==> src/rtl/pipelined_cla_adder.sv <==
// Pipelined carry-lookahead adder/subtractor: one GROUP_WIDTH-bit CLA group per stage.
// Optional zero-result flag output enabled by defining CLA_ZERO_FLAG_EN.
module pipelined_cla_adder #(
  parameter int WIDTH       = 64,
  parameter int GROUP_WIDTH = 16
) (
  input  logic             clk,
  input  logic             rst_n,
  input  logic             in_valid,
  output logic             in_ready,
  input  logic [WIDTH-1:0] num_one,
  input  logic [WIDTH-1:0] num_two,
  input  logic             cin,
  input  logic             sub,
  output logic             out_valid,
  input  logic             out_ready,
  output logic [WIDTH-1:0] sum,
  output logic             cout,
  output logic             overflow
`ifdef CLA_ZERO_FLAG_EN
  ,
  output logic             zero
`endif
);

  localparam int NG = WIDTH / GROUP_WIDTH;
  localparam int GW = GROUP_WIDTH;

  // Flat sum-of-products lookahead: c[i+1] = g_i | p_i g_{i-1} | ... | p_i..p_0 c0.
  function automatic logic [GW:0] group_carries(input logic [GW-1:0] g,
                                                input logic [GW-1:0] p,
                                                input logic          c0);
    logic [GW:0] c;
    logic        term;
    c    = '0;
    c[0] = c0;
    for (int i = 0; i < GW; i++) begin
      term = c0;
      for (int j = 0; j <= i; j++) term = term & p[j];
      c[i+1] = term;
      for (int j = 0; j <= i; j++) begin
        term = g[j];
        for (int m = j + 1; m <= i; m++) term = term & p[m];
        c[i+1] = c[i+1] | term;
      end
    end
    return c;
  endfunction

  // Handshake: a beat moves on a cycle where valid & ready are both high. The whole
  // pipe advances together (advance = !out_valid | out_ready); when it does not,
  // every stage, bubbles included, holds and in_ready is low.
  logic advance;

  // Index 0 is the entry point; index k+1 is the register output of stage k.
  logic             vld_w [NG+1];
  logic [WIDTH-1:0] a_w   [NG+1];
  logic [WIDTH-1:0] b_w   [NG+1];
  logic [WIDTH-1:0] res_w [NG+1];
  logic             c_w   [NG+1];

  assign advance  = !out_valid || out_ready;
  assign in_ready = advance;

  // B is inverted at entry for subtract so every stage only ever adds.
  assign vld_w[0] = in_valid;
  assign a_w[0]   = num_one;
  assign b_w[0]   = sub ? ~num_two : num_two;
  assign res_w[0] = '0;
  assign c_w[0]   = cin;

  for (genvar k = 0; k < NG; k++) begin : g_stage
    logic [GW-1:0]    ga;
    logic [GW-1:0]    gb;
    logic [GW-1:0]    gp;
    logic [GW-1:0]    gs;
    logic [GW:0]      gc;
    logic [WIDTH-1:0] res_d;

    logic             vld_q;
    logic [WIDTH-1:0] a_q;
    logic [WIDTH-1:0] b_q;
    logic [WIDTH-1:0] res_q;
    logic             c_q;

    assign ga = a_w[k][k*GW +: GW];
    assign gb = b_w[k][k*GW +: GW];
    assign gp = ga ^ gb;
    assign gc = group_carries(ga & gb, gp, c_w[k]);
    assign gs = gp ^ gc[GW-1:0];

    always_comb begin
      res_d               = res_w[k];
      res_d[k*GW +: GW]   = gs;
    end

    always_ff @(posedge clk or negedge rst_n) begin
      if (!rst_n) begin
        vld_q <= 1'b0;
        a_q   <= '0;
        b_q   <= '0;
        res_q <= '0;
        c_q   <= 1'b0;
      end else if (advance) begin
        vld_q <= vld_w[k];
        a_q   <= a_w[k];
        b_q   <= b_w[k];
        res_q <= res_d;
        c_q   <= gc[GW];
      end
    end

    assign vld_w[k+1] = vld_q;
    assign a_w[k+1]   = a_q;
    assign b_w[k+1]   = b_q;
    assign res_w[k+1] = res_q;
    assign c_w[k+1]   = c_q;

    if (k == NG - 1) begin : g_last
      // The last group contains the MSB, so its internal carry gc[GW-1] is the carry into the MSB.
      logic ovf_q;

      always_ff @(posedge clk or negedge rst_n) begin
        if (!rst_n) begin
          ovf_q <= 1'b0;
        end else if (advance) begin
          ovf_q <= gc[GW] ^ gc[GW-1];
        end
      end

      assign overflow = ovf_q;

`ifdef CLA_ZERO_FLAG_EN
      logic zero_q;

      always_ff @(posedge clk or negedge rst_n) begin
        if (!rst_n) begin
          zero_q <= 1'b0;
        end else if (advance) begin
          zero_q <= ~|res_d;
        end
      end

      assign zero = zero_q;
`endif
    end
  end

  assign out_valid = vld_w[NG];
  assign sum       = res_w[NG];
  assign cout      = c_w[NG];

endmodule

==> config.mk <==
export PLATFORM = ihp-sg13g2
export DESIGN_NAME = pipelined_cla_adder
export DESIGN_NICKNAME = d
export VERILOG_FILES = /design/src/rtl/pipelined_cla_adder.sv
export SDC_FILE = /design/constraint.sdc
export NUM_CORES = 1
export LEC_CHECK = 0
export BUFFER_PORTS_ARGS = -buffer_cell sg13g2_buf_2
export CORE_MARGIN = 18
export CORE_UTILIZATION = 28
export DETAILED_ROUTE_END_ITERATION = 10
export HOLD_SLACK_MARGIN = 0.03
export PLACE_DENSITY = 0.42
export SYNTH_ARGS = -nofsm -noshare
export SYNTH_HDL_FRONTEND = slang
export SYNTH_SLANG_ARGS = --single-unit
export TNS_END_PERCENT = 20
==> constraint.sdc <==
create_clock -name clk -period 2.4 [get_ports clk]
set_input_delay 0.12 -clock clk [delete_from_list [all_inputs] [get_ports clk]]
set_output_delay 0.12 -clock clk [all_outputs]
set_load 0.03 [all_outputs]
[Yosys cells after proc, flatten, opt, wreduce, memory -nomap -nowiden]
Cells that the tools add are included.
Word-level totals
  output and inout bits: 68
  bits of input ports: 134
  flip-flop bits (word level): 553
Cells by class
  reduce and logical (&&, ||, !) cells: 2
  bitwise logic cells: 1102
  muxes and demuxes: 1
Operator list (number)
  bitwise AND 1 bit: 544
  bitwise OR 1 bit: 544
  bitwise XOR 16 bit: 8
  bitwise AND 16 bit: 4
  two-way mux 64 bit: 1
  inverter 64 bit: 1
  zero test 1 bit: 1
  logical OR 1 bit: 1
  bitwise XOR 1 bit: 1

[Depth between registers and ports, before layout]
Gate-level depths: netlist of the first run.
  word-level depth: 35
  gate-level depth with buffers: 17
  depth with buffers taken out: 12

[Worst setup path after synthesis of the first run]
No wires, ideal clock.
  path kind: reg2reg
  start point: register g_stage[2].b_q[48]
  end point: register g_stage[3].res_q[63] (netlist: sum[63])
  clock period less this slack: 1877 ps
  required time: 2273 ps
  slack: 523 ps
  buffers on the path: 3
  arrival time: 1750 ps
  stages on the path, launching flop included: 16
  path through: dfrbpq_1 -> buf_8 -> a21o_1 -> o21ai_1 -> o21ai_1 -> buf_4 -> a221oi_1 -> buf_4 -> a221oi_1 -> o21ai_1 -> nand4_1 -> a21o_1 -> o21ai_1 -> a21oi_2 -> xnor2_1 -> o21ai_1
Between the ends
  word-level cells in the longest chain between the ends: 32
  elaborated cells on any way between the ends: 47
Ends and longest elaborated chain
  from (decl): RTL line 82  | logic [WIDTH-1:0] b_q;
  from (signal assigned): RTL line 107  | b_q <= b_w[k];
  bitwise XOR 16 bit: RTL line 88  | assign gp = ga ^ gb;
  bitwise AND 1 bit (15 in series): RTL line 39  | for (int j = 0; j <= i; j++) term = term & p[j];
  bitwise OR 1 bit * (15 in series): RTL line 44  | c[i+1] = c[i+1] | term;
  bitwise XOR 16 bit *: RTL line 90  | assign gs = gp ^ gc[GW-1:0];
  to (signal assigned): RTL line 108  | res_q <= res_d;
  to (decl): RTL line 83  | logic [WIDTH-1:0] res_q;
Every way passes the cells marked *; elsewhere a longest branch is shown, timed or not.
A chain may end at the register's enable or synchronous reset.

[Worst setup path after layout of the first run]
  start point: register g_stage[0].c_q
  end point: register g_stage[1].res_q[30]
Between the ends
  word-level cells in the longest chain between the ends: 29
Ends and longest elaborated chain
  from (decl): RTL line 84  | logic c_q;
  from (signal assigned): RTL line 109  | c_q <= gc[GW];
  bitwise AND 1 bit (14 in series): RTL line 39
  bitwise OR 1 bit (14 in series): RTL line 44
  bitwise XOR 16 bit: RTL line 90
  to (signal assigned): RTL line 108
  to (decl): RTL line 83
Every way passes these cells.

==> qor.yml, run 1 <==
critical_path:
  critical_path.endpoint_type: "register"
  worst_r2r_startpoint: "g_stage[0].c_q"
  reg2reg_depth: 12
  worst_path_max_delay_cell: "sg13g2_dfrbpq_1"
  timing.critical_path.cells: "o21ai_1 -> a21o_1 -> o21ai_1 -> nand4_1 -> nand4_1 -> a221oi_1 -> nor3_1 -> o21ai_1 -> nand2_2 -> a21oi_1 -> xnor2_1 -> a21oi_1"
  cp_data_required_time_ns: 2.56
  rr_endpoint: "g_stage[1].res_q[30]"
  timing.critical_path.from_type: "register"
  timing.critical_path.arrival_ns: 2.25
  crit_path_max_fanout: 4
  ff2ff_setup_slack_ns: 0.31
  timing.critical_path.slowest_cell_delay_ns: 0.22
  crit_top_cell: "sg13g2_o21ai_1"
  timing_worst_setup_path_type: "reg -> reg"
grt:
  global_route.overflow_total: 0
  grt_usage_pct: 5.72
  grt_start_max_net_pins: 9
  global_route_wire_length_before_repair_um: 95400
  grt_pass1_vias: 13654
  grt_antenna_before_repair: 0
sta:
  worst_case_headroom_to_the_max_slew_limit_pct: 86.1
  tns_ns: 0
  timing_worst_slew_pin_value_ns: 0.348
  finalCriticalPeriod_ns: 2.09
  setup-violations-final: 0
  fin_worst_skew_ns: 0.00706
  finalHoldViolations: 0
  drv_fanout: 0
  period_share_pct: 87.1
  rsz_0062_raised_after_global_routing: "false"
  final_max_slew_viol_count: 0
  maxClockFrequency_ghz: 0.478
pwr:
  leakage_nw: 5030
  totalPowerFinal_mw: 24.8
  ir_worst_vdd_mv: 9.33
  pwr_density_cell_nw_per_um2: 649
layout:
  n_antenna_cell: 0
  final_nets: 2165
  area_growth_pct: 17.8
  fin_area_um2: 38200
  final_layout_size_suffix_gt1_share_pct: 13.7
synth:
  ys_seq_elements: 361
  library_cells_used_by_synthesis: 34
  synth-seq-area-share_pct: 54.6
  syn_avg_cell_area_um2: 19.3
  synthesis.instances: 1677
  ys.warnings.count: 1
  mappedNetlistNets: 1811
  synth_area_um2: 32400
routing:
  routed_antenna_nets: 0
  detailroute.via_count: 12350
  drt_iter0_drc: 483
  detail_route.first_pass.iterations: 4
  routed_via_density: 6.07
  wire_per_inst_um: 30.5
  detail_route.wirelength_um: 62000
  route.detailed.drc: 0
floorplan:
  num_rows: 89
  nWellTaps: 0
  core_area_um2: 114000
  initial_cell_density_of_the_core_pct: 28.4
  ioPinCount: 202
  dieWidth_um: 376
  floorplan.die.height_um: 376
  die_area_um2: 142000
cts:
  cts_sinks: 361
  cts_root_buf: "sg13g2_buf_16"
  insertion_delay_ns: 0.29
  cts-resized-gates: 0
  postCtsSetupBuffers: 0
  cts_inserted_buffers: 55
  h-tree-depth: 3
  tritoncts: "done"
  cts.clk_slew.worst_paths_ns: 0.03
  maximum_clock_path_buffer_count: 3
  cts.hold.buffers_added: 87
status:
  result_of_the_run: "finished clean"
worst_hold_path:
  min_from: "num_two[24]"
  worst_hold_path.num_cells: 3
  holdCritPathClass: "in -> reg"
  hold-path-endpoint: "g_stage[0].b_q[24]"
job:
  cap_violations: 0
placement:
  placement.io_buffers: 201
  place_congestion: 0.503
  hpwlAfterDp_um: 47600
  post_dp_cell_area_um2: 34100
[through the flow]
stage | utilization [%] | setup WS, ns | hold slack, ns | std cells
6_report | 33.4 | 0.310 | 0.0799 | 2033
2_1_floorplan | - | 0.523 | 0.216 | 1677
3_3_place_gp | 29.8 | 0.286 | 0.272 | 1886
3_5_place_dp | 29.8 | 0.293 | 0.276 | 1886
4_1_cts | 33.4 | 0.263 | 0.0313 | 2032
5_1_grt | 33.4 | 0.0835 | 0.0334 | 2033
[worst max path at each step]
stage	start	endpoint	slack, ns	depth (start not counted)
2_1_floorplan	g_stage[2].b_q[48]	sum[63]	0.52	15
3_3_place_gp	g_stage[0].c_q	g_stage[1].res_q[30]	0.29	12
3_5_place_dp	g_stage[2].b_q[48]	sum[63]	0.29	12
4_1_cts	g_stage[2].b_q[48]	sum[63]	0.26	12
5_1_grt	g_stage[0].c_q	g_stage[1].res_q[30]	0.08	12
6_report	g_stage[0].c_q	g_stage[1].res_q[30]	0.31	12
[logic make-up (layout without fill, tap and decap cells)]
logic type / count (synthesis) / in the layout / share of synthesized area (%)
and+or+nand+nor: 394 / 394 / 9.93
DFF: 361 / 361 / 54.6
xor gates and xnor gates: 185 / 185 / 8.28
buffers and inverters: 212 / 568 / 5.24
AOI/OAI and AO/OA: 287 / 287 / 8.66
muxes: 238 / 238 / 13.3
[synthesized netlist by cell type (all sizes together)]
| cell type | number | share of area, % |
|---|---|---|
| a221oi | 15 | 0.67 |
| nand2 | 167 | 3.8 |
| nor2b | 11 | 0.31 |
| inv | 34 | 0.58 |
| or2 | 16 | 0.45 |
| and4 | 3 | 0.13 |
| buf | 178 | 4.7 |
| or4 | 1 | 0.045 |
| mux2 | 238 | 13 |
| and3 | 8 | 0.31 |
| o21ai | 139 | 3.9 |
| and2 | 17 | 0.48 |
| a21o | 23 | 0.90 |
| or3 | 2 | 0.078 |
| a21oi | 98 | 2.8 |
| nand3 | 21 | 0.59 |
| nand2b | 14 | 0.39 |
| xnor2 | 150 | 6.7 |
| nand4 | 15 | 0.50 |
| xor2 | 35 | 1.6 |
| nor2 | 96 | 2.1 |
| nand3b | 5 | 0.20 |
| dfrbpq | 361 | 55 |
| nor4 | 3 | 0.10 |
| a22oi | 12 | 0.40 |
| nor3 | 15 | 0.44 |
[critical path, delay by kind of cell, from the launching register on]
kind / cells / cell delay [ns]
and+or+nand+nor: 4 / 0.51
DFF: 1 / 0.22
AOI/OAI and AO/OA: 7 / 1.10
xor gates and xnor gates: 1 / 0.14
[sequential cells by signal (all words and copies together), names as in the netlist, 3 cells and up]
signal,flops
g_stage.a_q,96
g_stage.b_q,96
g_stage.c_q,3
g_stage.res_q,96
g_stage.vld_q,3
sum,64
[placed cells by master, fill, tap and decap left out, types with 14 or more instances in the layout]
| master | n |
|---|---|
| sg13g2_nor2_1 | 96 |
| sg13g2_xor2_1 | 35 |
| sg13g2_nand3_1 | 21 |
| sg13g2_mux2_1 | 237 |
| sg13g2_nand2b_1 | 14 |
| sg13g2_buf_1 | 174 |
| sg13g2_buf_2 | 210 |
| sg13g2_dfrbpq_1 | 361 |
| sg13g2_nand4_1 | 15 |
| sg13g2_or2_1 | 16 |
| sg13g2_dlygate4sd3_1 | 88 |
| sg13g2_nand2_1 | 166 |
| sg13g2_and2_1 | 17 |
| sg13g2_o21ai_1 | 139 |
| sg13g2_nor3_1 | 14 |
| sg13g2_a21oi_1 | 95 |
| sg13g2_a21o_1 | 23 |
| sg13g2_xnor2_1 | 150 |
| sg13g2_buf_16 | 58 |
| sg13g2_inv_1 | 34 |
| sg13g2_a221oi_1 | 15 |
[routing by layer]
| layer | part of all wire, % | vias to the layer above | wire length (um) | global-route usage, % |
|---|---|---|---|---|
| Metal2 | 51 | 5646 | 31700 | 13.2 |
| Metal1 | - | 6619 | - | - |
| Metal3 | 48 | 85 | 29600 | 9.95 |
| Metal5 | 0 | - | 0 | 0 |
| Metal4 | 1.1 | 0 | 656 | 0.0148 |
[power breakdown]
part	internal (mW)	switching [mW]	total, mW
combinational	3.25	3.18	6.42
clock	3.51	1.83	5.35
sequential	11.8	1.26	13.0
total	18.5	6.27	24.8
[cell type report]
type / count / area, um2
Multi-Input combinational cell: 1104 / 13000
Fill cell: 7236 / 76100
Inverter: 34 / 187
Clock inverter: 1 / 5.44
Clock buffer: 58 / 2630
Sequential cell: 361 / 17700
Timing Repair Buffer: 475 / 4660
(Power assumes the default switching activity.)
==> run 2, diff against run 1 <==
--- a/config.mk
+++ b/config.mk
@@ -10,7 +10,9 @@
 export CORE_UTILIZATION = 28
 export DETAILED_ROUTE_END_ITERATION = 10
 export HOLD_SLACK_MARGIN = 0.03
+export MAX_ROUTING_LAYER = Metal4
 export PLACE_DENSITY = 0.42
+export REMOVE_ABC_BUFFERS = 1
 export SYNTH_ARGS = -nofsm -noshare
 export SYNTH_HDL_FRONTEND = slang
 export SYNTH_SLANG_ARGS = --single-unit
==> run 2 against run 1 <==
  * Global-route usage grew 2.1 points
  * Critical path depth is the same
  * Clock skew grew 0.00051 ns
  * Combinational power grew 2%
  * Worst setup slack gained 0.024 ns
  * Clock power is essentially flat
  * Sequential share of layout area shrank 0.13 points
  * Sequential power is essentially flat
  * Core utilization grew 0.094 points
  * Total power is essentially flat
  * Register-to-register slack gained 0.02 ns
==> qor.yml, run 2 (synthesized netlist as in run 1, its figures left out) <==
critical_path:
  critical_path.endpoint_type: "register"  # unchanged
  timing.critical_path.slowest_cell_delay_ns: 0.22  # about the same
  worst_r2r_startpoint: "g_stage[1].b_q[37]"  # was g_stage[0].c_q
  ff2ff_setup_slack_ns: 0.33  # was 0.31 ns
  timing.critical_path.arrival_ns: 2.22  # was 2.25 ns
  timing.critical_path.from_type: "register"  # unchanged
  timing_worst_setup_path_type: "reg -> reg"  # unchanged
  cp_data_required_time_ns: 2.55  # was 2.56 ns
  critPathTopFamily: "compound AO/OA/AOI/OAI gates"  # unchanged
  crit_path_max_fanout: 6  # was 4
  reg2reg_depth: 12  # unchanged
  rr_endpoint: "g_stage[2].res_q[47]"  # was g_stage[1].res_q[30]
  crit_buf_inv: 0  # unchanged
  worst_path_max_delay_cell: "sg13g2_dfrbpq_1"  # unchanged
  timing.critical_path.cells: "a21o_1 -> a221oi_1 -> nor2_1 -> a22oi_1 -> and4_1 -> a221oi_1 -> nor2_1 -> nand2b_1 -> a21oi_1 -> a22oi_1 -> xnor2_1 -> o21ai_1"  # was o21ai_1 -> a21o_1 -> o21ai_1 -> nand4_1 -> nand4_1 -> a221oi_1 -> nor3_1 -> o21ai_1 -> nand2_2 -> a21oi_1 -> xnor2_1 -> a21oi_1
routing:
  drt_iter0_drc: 431  # was 483
  detail_route.first_pass.iterations: 6  # was 4
  detailroute.via_count: 12089  # was 12350
  detail_route.wirelength_um: 62000  # about the same
  wire_per_inst_um: 30.6  # was 30.5 um
  routed_antenna_nets: 0  # unchanged
  route.detailed.drc: 0  # unchanged
  routed_via_density: 5.96  # was 6.07
sta:
  rsz_0062_raised_after_global_routing: "false"  # unchanged
  fin_worst_skew_ns: 0.00757  # was 0.00706 ns
  finalCriticalPeriod_ns: 2.07  # was 2.09 ns
  period_share_pct: 86.1  # was 87.1%
  drv_fanout: 0  # unchanged
  worst_case_headroom_to_the_max_slew_limit_pct: 84.5  # was 86.1%
  maxClockFrequency_ghz: 0.484  # was 0.478 GHz
  final_max_slew_viol_count: 0  # unchanged
  finalHoldViolations: 0  # unchanged
  setup-violations-final: 0  # unchanged
  timing_worst_slew_pin_value_ns: 0.390  # was 0.348 ns
  finalHoldWorstSlack_ns: 0.0752  # was 0.0799 ns
job:
  cap_violations: 0  # unchanged
layout:
  final_nets: 2159  # was 2165
  most_frequent_cells_in_the_layout: "sg13g2_dfrbpq_1 (361), sg13g2_mux2_1 (237), sg13g2_buf_2 (222)"  # was sg13g2_dfrbpq_1 (361), sg13g2_mux2_1 (237), sg13g2_buf_2 (210)
  layout.cells.most_common: "sg13g2_dfrbpq_1"  # unchanged
  area_growth_pct: 18.2  # was 17.8%
  final_layout_size_suffix_gt1_share_pct: 15.2  # was 13.7%
  fin_area_um2: 38300  # was 38200 um2
  top_regs: "g_stage.a_q (96), g_stage.b_q (96), g_stage.res_q (96)"  # unchanged
  fillers: 7301  # was 7236
  postLayoutCoreUtil_pct: 33.5  # was 33.4%
  n_antenna_cell: 0  # unchanged
pwr:
  ir_worst_vdd_mv: 14.5  # was 9.33 mV
  leakage_nw: 5010  # was 5030 nW
  pwr_density_cell_nw_per_um2: 647  # was 649 nW/um2
  totalPowerFinal_mw: 24.8  # about the same
worst_hold_path:
  min_from: "num_two[25]"  # was num_two[24]
  worst_hold_path.num_cells: 3  # unchanged
  hold-path-endpoint: "g_stage[0].b_q[25]"  # was g_stage[0].b_q[24]
  holdCritPathClass: "in -> reg"  # unchanged
cts:
  cts_inserted_buffers: 55  # unchanged
  cts-resized-gates: 0  # unchanged
  cts_root_buf: "sg13g2_buf_16"  # unchanged
  h-tree-depth: 3  # unchanged
  maximum_clock_path_buffer_count: 3  # unchanged
  cts.clk_slew.worst_paths_ns: 0.02  # was 0.03 ns
  tritoncts: "done"  # unchanged
  cts_sinks: 361  # unchanged
  insertion_delay_ns: 0.28  # was 0.29 ns
floorplan:
  initial_cell_density_of_the_core_pct: 28.4  # unchanged
  ioPinCount: 202  # unchanged
  core_area_um2: 114000  # unchanged
  num_rows: 89  # unchanged
  nWellTaps: 0  # unchanged
  die_area_um2: 142000  # unchanged
  floorplan.die.height_um: 376  # unchanged
  dieWidth_um: 376  # unchanged
grt:
  grt_antenna_before_repair: 0  # unchanged
  grt_start_max_net_pins: 9  # unchanged
  grt_pass1_vias: 13598  # was 13654
  global_route.overflow_total: 0  # unchanged
  global_route_wire_length_before_repair_um: 95400  # about the same
  grt_usage_pct: 7.86  # was 5.72%
placement:
  post_dp_cell_area_um2: 34300  # was 34100 um2
  placement.io_buffers: 201  # unchanged
  place_congestion: 0.663  # was 0.503
  hpwlAfterDp_um: 47700  # was 47600 um
status:
  result_of_the_run: "finished clean"  # unchanged
-- run 2: changes by cell type in the layout (fill, tap and decap cells not counted), sizes merged --
| cell | change |
|---|---|
| dlygate4sd3 | -4 |
| buf | -2 |
-- run 2: stage by stage --
step / setup slack [ns] / cells / TNS, ns
2_1_floorplan: -11.95 / 1499 / -3294.71
3_3_place_gp: 0.221 / 1882 / 0
3_5_place_dp: 0.179 / 1882 / 0
4_1_cts: 0.170 / 2025 / 0
5_1_grt: 0.126 / 2027 / 0
6_report: 0.334 / 2027 / 0
-- run 2: worst register-to-register path: stages (launching register included) --
cell and delay (ns):
sg13g2_dfrbpq_1 0.22, sg13g2_a21o_1 0.14, sg13g2_a221oi_1 0.14, sg13g2_nor2_1 0.11, sg13g2_a22oi_1 0.15, sg13g2_and4_1 0.21
sg13g2_a221oi_1 0.06, sg13g2_nor2_1 0.22, sg13g2_nand2b_1 0.10, sg13g2_a21oi_1 0.18, sg13g2_a22oi_1 0.20, sg13g2_xnor2_1 0.14
sg13g2_o21ai_1 0.08
-- run 2: worst max-delay path by stage --
stage                                 endpoint               start  cells after the start  slack, ns
final                     g_stage[2].res_q[47]  g_stage[1].b_q[37]                     12       0.33
after floorplan           g_stage[0].res_q[15]           out_valid                      6     -11.95
after CTS                              sum[63]      g_stage[2].c_q                     12       0.17
after global routing                   sum[63]      g_stage[2].c_q                     13       0.13
after detailed placement               sum[63]      g_stage[2].c_q                     12       0.18
after global placement                 sum[63]      g_stage[2].c_q                     12       0.22
-- run 2: report_power, final --
part	internal (mW)	total, mW	switching, mW
combinational	3.35	6.52	3.17
sequential	11.8	12.9	1.18
clock	3.51	5.34	1.82
-- run 2: layout make-up --
cell class                 count  area (um2)  share of cell area [%]
multi-input combinational   1104       13000                    34.0
inverter                      34         187                   0.488
timing repair buffer         469        4760                    12.4
clock inverter                 1        5.44                  0.0142
sequential                   361       17700                    46.2
clock buffer                  58        2630                    6.87
-- run 2: metal layers --
layer / GRT usage [%] / routed length [um]
Metal5: - / 0
Metal4: 0 / 208
Metal3: 10.3 / 30900
Metal2: 12.7 / 30900
-- run 2: timing repair --
item,CTS,global route
endpoints found under the setup margin,0,1
setup buffers,0,2
endpoints found under the hold margin,84,0
hold buffers,84,0
==> run 3, diff against run 2 <==
--- a/config.mk
+++ b/config.mk
@@ -7,11 +7,11 @@
 export LEC_CHECK = 0
 export BUFFER_PORTS_ARGS = -buffer_cell sg13g2_buf_2
 export CORE_MARGIN = 18
-export CORE_UTILIZATION = 28
+export CORE_UTILIZATION = 43
 export DETAILED_ROUTE_END_ITERATION = 10
 export HOLD_SLACK_MARGIN = 0.03
 export MAX_ROUTING_LAYER = Metal4
-export PLACE_DENSITY = 0.42
+export PLACE_DENSITY = 0.61
 export REMOVE_ABC_BUFFERS = 1
 export SYNTH_ARGS = -nofsm -noshare
 export SYNTH_HDL_FRONTEND = slang
==> run 3 against run 2 <==
  * Clock skew increased by 0.0035 ns
  * Register-to-register slack worse by 0.04 ns
  * Worst setup slack worse by 0.038 ns
  * Flip-flop and latch count did not move
  * Via count increased by 2.1%
  * Wire length down 10%
  * Core utilization up 18 points
  * Sequential share of layout area up 0.30 points
  * Fmax shrank 1.8%
  * Sequential power is essentially flat
  * Clock power down 6.9%
==> qor.yml, run 3 (synthesized netlist as in run 1, its figures left out) <==
routing:
  detail_route.wirelength_um: 55800  # was 62000 um
  route.metal4.wl_um: 672  # was 208 um
  routed_antenna_nets: 0  # unchanged
  detailroute.via_count: 12347  # was 12089
  routed_via_density: 6.06  # was 5.96
  detail_route.first_pass.iterations: 5  # was 6
  wire_per_inst_um: 27.4  # was 30.6 um
  drt_iter0_drc: 537  # was 431
  metal3_length_um: 25500  # was 30900 um
  wl_metal2_um: 29600  # was 30900 um
  route.detailed.drc: 0  # unchanged
critical_path:
  crit_top_cell: "sg13g2_o21ai_1"
  timing.critical_path.from_type: "register"  # unchanged
  timing.critical_path.arrival_ns: 2.30  # was 2.22 ns
  timing.critical_path.slowest_cell_delay_ns: 0.24  # was 0.22 ns
  worst_path_max_delay_cell: "sg13g2_nand4_1"  # was sg13g2_dfrbpq_1
  cp_data_required_time_ns: 2.60  # was 2.55 ns
  setup.worst_path.start: "g_stage[2].c_q"  # was g_stage[1].b_q[37]
  worst_r2r_startpoint: "g_stage[2].c_q"  # was g_stage[1].b_q[37]
  timing_worst_setup_path_type: "reg -> reg"  # unchanged
  timing.critical_path.cells: "a21o_1 -> o21ai_1 -> o21ai_1 -> a221oi_1 -> a221oi_1 -> o21ai_1 -> nand4_1 -> a21o_1 -> o21ai_1 -> a21oi_2 -> xnor2_1 -> o21ai_1"  # was a21o_1 -> a221oi_1 -> nor2_1 -> a22oi_1 -> and4_1 -> a221oi_1 -> nor2_1 -> nand2b_1 -> a21oi_1 -> a22oi_1 -> xnor2_1 -> o21ai_1
  crit_path_max_fanout: 5  # was 6
  critical_path.endpoint_type: "register"  # unchanged
sta:
  finalHoldWorstSlack_ns: 0.0673  # was 0.0752 ns
  period_share_pct: 87.6  # was 86.1%
  drv_fanout: 0  # unchanged
  timing_worst_slew_pin_value_ns: 0.423  # was 0.390 ns
  setup-violations-final: 0  # unchanged
  final_max_slew_viol_count: 0  # unchanged
  worst_case_headroom_to_the_max_slew_limit_pct: 83.1  # was 84.5%
  fin_worst_skew_ns: 0.0111  # was 0.00757 ns
  finalCriticalPeriod_ns: 2.10  # was 2.07 ns
  maxClockFrequency_ghz: 0.475  # was 0.484 GHz
  rsz_0062_raised_after_global_routing: "false"  # unchanged
  finalHoldViolations: 0  # unchanged
cts:
  cts_inserted_buffers: 55  # unchanged
  cts_sinks: 361  # unchanged
  tritoncts: "done"  # unchanged
  cts-resized-gates: 0  # unchanged
  insertion_delay_ns: 0.33  # was 0.28 ns
  cts.clk_slew.worst_paths_ns: 0.03  # was 0.02 ns
  cts_root_buf: "sg13g2_buf_8"  # was sg13g2_buf_16
  maximum_clock_path_buffer_count: 3  # unchanged
  postCtsSetupBuffers: 0  # unchanged
  h-tree-depth: 3  # unchanged
placement:
  place_congestion: 0.649  # was 0.663
  hpwlAfterDp_um: 42400  # was 47700 um
  placement.io_buffers: 201  # unchanged
floorplan:
  die_area_um2: 96400  # was 142000 um2
  initial_cell_density_of_the_core_pct: 43.5  # was 28.4%
  floorplan.die.height_um: 311  # was 376 um
  dieWidth_um: 311  # was 376 um
  ioPinCount: 202  # unchanged
  num_rows: 72  # was 89
  nWellTaps: 0  # unchanged
  core_area_um2: 74600  # was 114000 um2
grt:
  grt_antenna_before_repair: 0  # unchanged
  global_route_wire_length_before_repair_um: 88800  # was 95400 um
  global_route.overflow_total: 0  # unchanged
  grt_pass1_vias: 13456  # was 13598
  grt_start_max_net_pins: 9  # unchanged
  grt_usage_pct: 10.4  # was 7.86%
worst_hold_path:
  holdCritPathClass: "in -> reg"  # unchanged
  min_from: "num_two[50]"  # was num_two[25]
pwr:
  comb_power_share_pct: 26.0  # was 26.3%
  netSwitchingFraction_pct: 24.8  # was 24.9%
  totalPowerFinal_mw: 24.3  # was 24.8 mW
  ir_worst_vdd_mv: 15.8  # was 14.5 mV
  seq_power_share_pct: 53.5  # was 52.2%
  switching_power_mw: 6.02  # was 6.17 mW
  leakage_nw: 2580  # was 5010 nW
  power_frac_clock_pct: 20.5  # was 21.5%
  pwr_density_cell_nw_per_um2: 637  # was 647 nW/um2
  p_int_mw: 18.2  # was 18.6 mW
layout:
  most_frequent_cells_in_the_layout: "sg13g2_dfrbpq_1 (361), sg13g2_mux2_1 (237), sg13g2_buf_2 (210)"  # was sg13g2_dfrbpq_1 (361), sg13g2_mux2_1 (237), sg13g2_buf_2 (222)
  area_growth_pct: 17.4  # was 18.2%
  n_antenna_cell: 0  # unchanged
  layout.cells.most_common: "sg13g2_dfrbpq_1"  # unchanged
  final_layout_size_suffix_gt1_share_pct: 13.5  # was 15.2%
  fillers: 4011  # was 7301
  final_nets: 2168  # was 2159
  top_regs: "g_stage.a_q (96), g_stage.b_q (96), g_stage.res_q (96)"  # unchanged
job:
  cap_violations: 0  # unchanged
status:
  result_of_the_run: "finished clean"  # unchanged
[run 3: changes by cell type in the layout (fill, tap and decap cells not counted), sizes merged]
cell / delta
buf: -2
dlygate4sd3: +11
[run 3: final cells by class]
type	instances	area (um2)	area share (%)
Clock buffer	58	2430	6.40
Clock inverter	1	5.44	0.0143
Inverter	34	187	0.491
Multi-Input combinational cell	1104	13000	34.2
Sequential cell	361	17700	46.5
Timing Repair Buffer	478	4710	12.4
[run 3: stage by stage]
stage,TNS (ns),utilization [%],cell area (um2),instances,setup slack (ns)
finish,0,51.0,38100,2036,0.297
global route,0,51.0,38100,2036,0.0486
CTS,0,51.0,38000,2035,0.263
detailed placement,0,45.7,34100,1882,0.255
global placement,0,45.7,34100,1882,0.300
floorplan,-3294.71,-,30900,1499,-11.95
[run 3: layer usage]
layer   up-vias  share of wire, %  track usage [%]
Metal5        -                 0                -
Metal4        0               1.2                0
Metal3      128                46             12.3
Metal2     5595                53             18.2
Metal1     6624                 -                -
[run 3: critical path, delay by kind of cell, from the launching register on]
family,cells,cell delay (ns)
flops,1,0.20
xor+xnor,1,0.13
compound gates,10,1.41
simple gates,1,0.24
[run 3: power groups by stage]
stage                     logic, mW  registers (mW)  clock network (mW)
after floorplan                5.32            12.9                   0
after global placement         6.16            13.0                   0
after detailed placement       6.25            13.1                   0
after CTS                      6.38            13.0                5.04
after global routing           6.98            13.3                5.24
final                          6.32            13.0                4.97
[run 3: path summary, 6_finish.rpt]
path / end / slack, ns / cells past startpoint
worst max-delay path: sum[63] / 0.30 / 12
max in group asynchronous: g_stage[0].a_q[38] / 1.47 / 4
worst max register to register: sum[63] / 0.30 / 12
worst min-delay path: g_stage[0].b_q[50] / 0.07 / 3
worst min register to register: g_stage[0].b_q[58] / 0.28 / 2
min in group asynchronous: g_stage[0].b_q[36] / 0.26 / 2
[run 3: timing repair]
action / in CTS / in global routing
hold buffers: 94 / 1
endpoints found under the setup margin: 0 / 0
hold endpoints to repair: 94 / 1
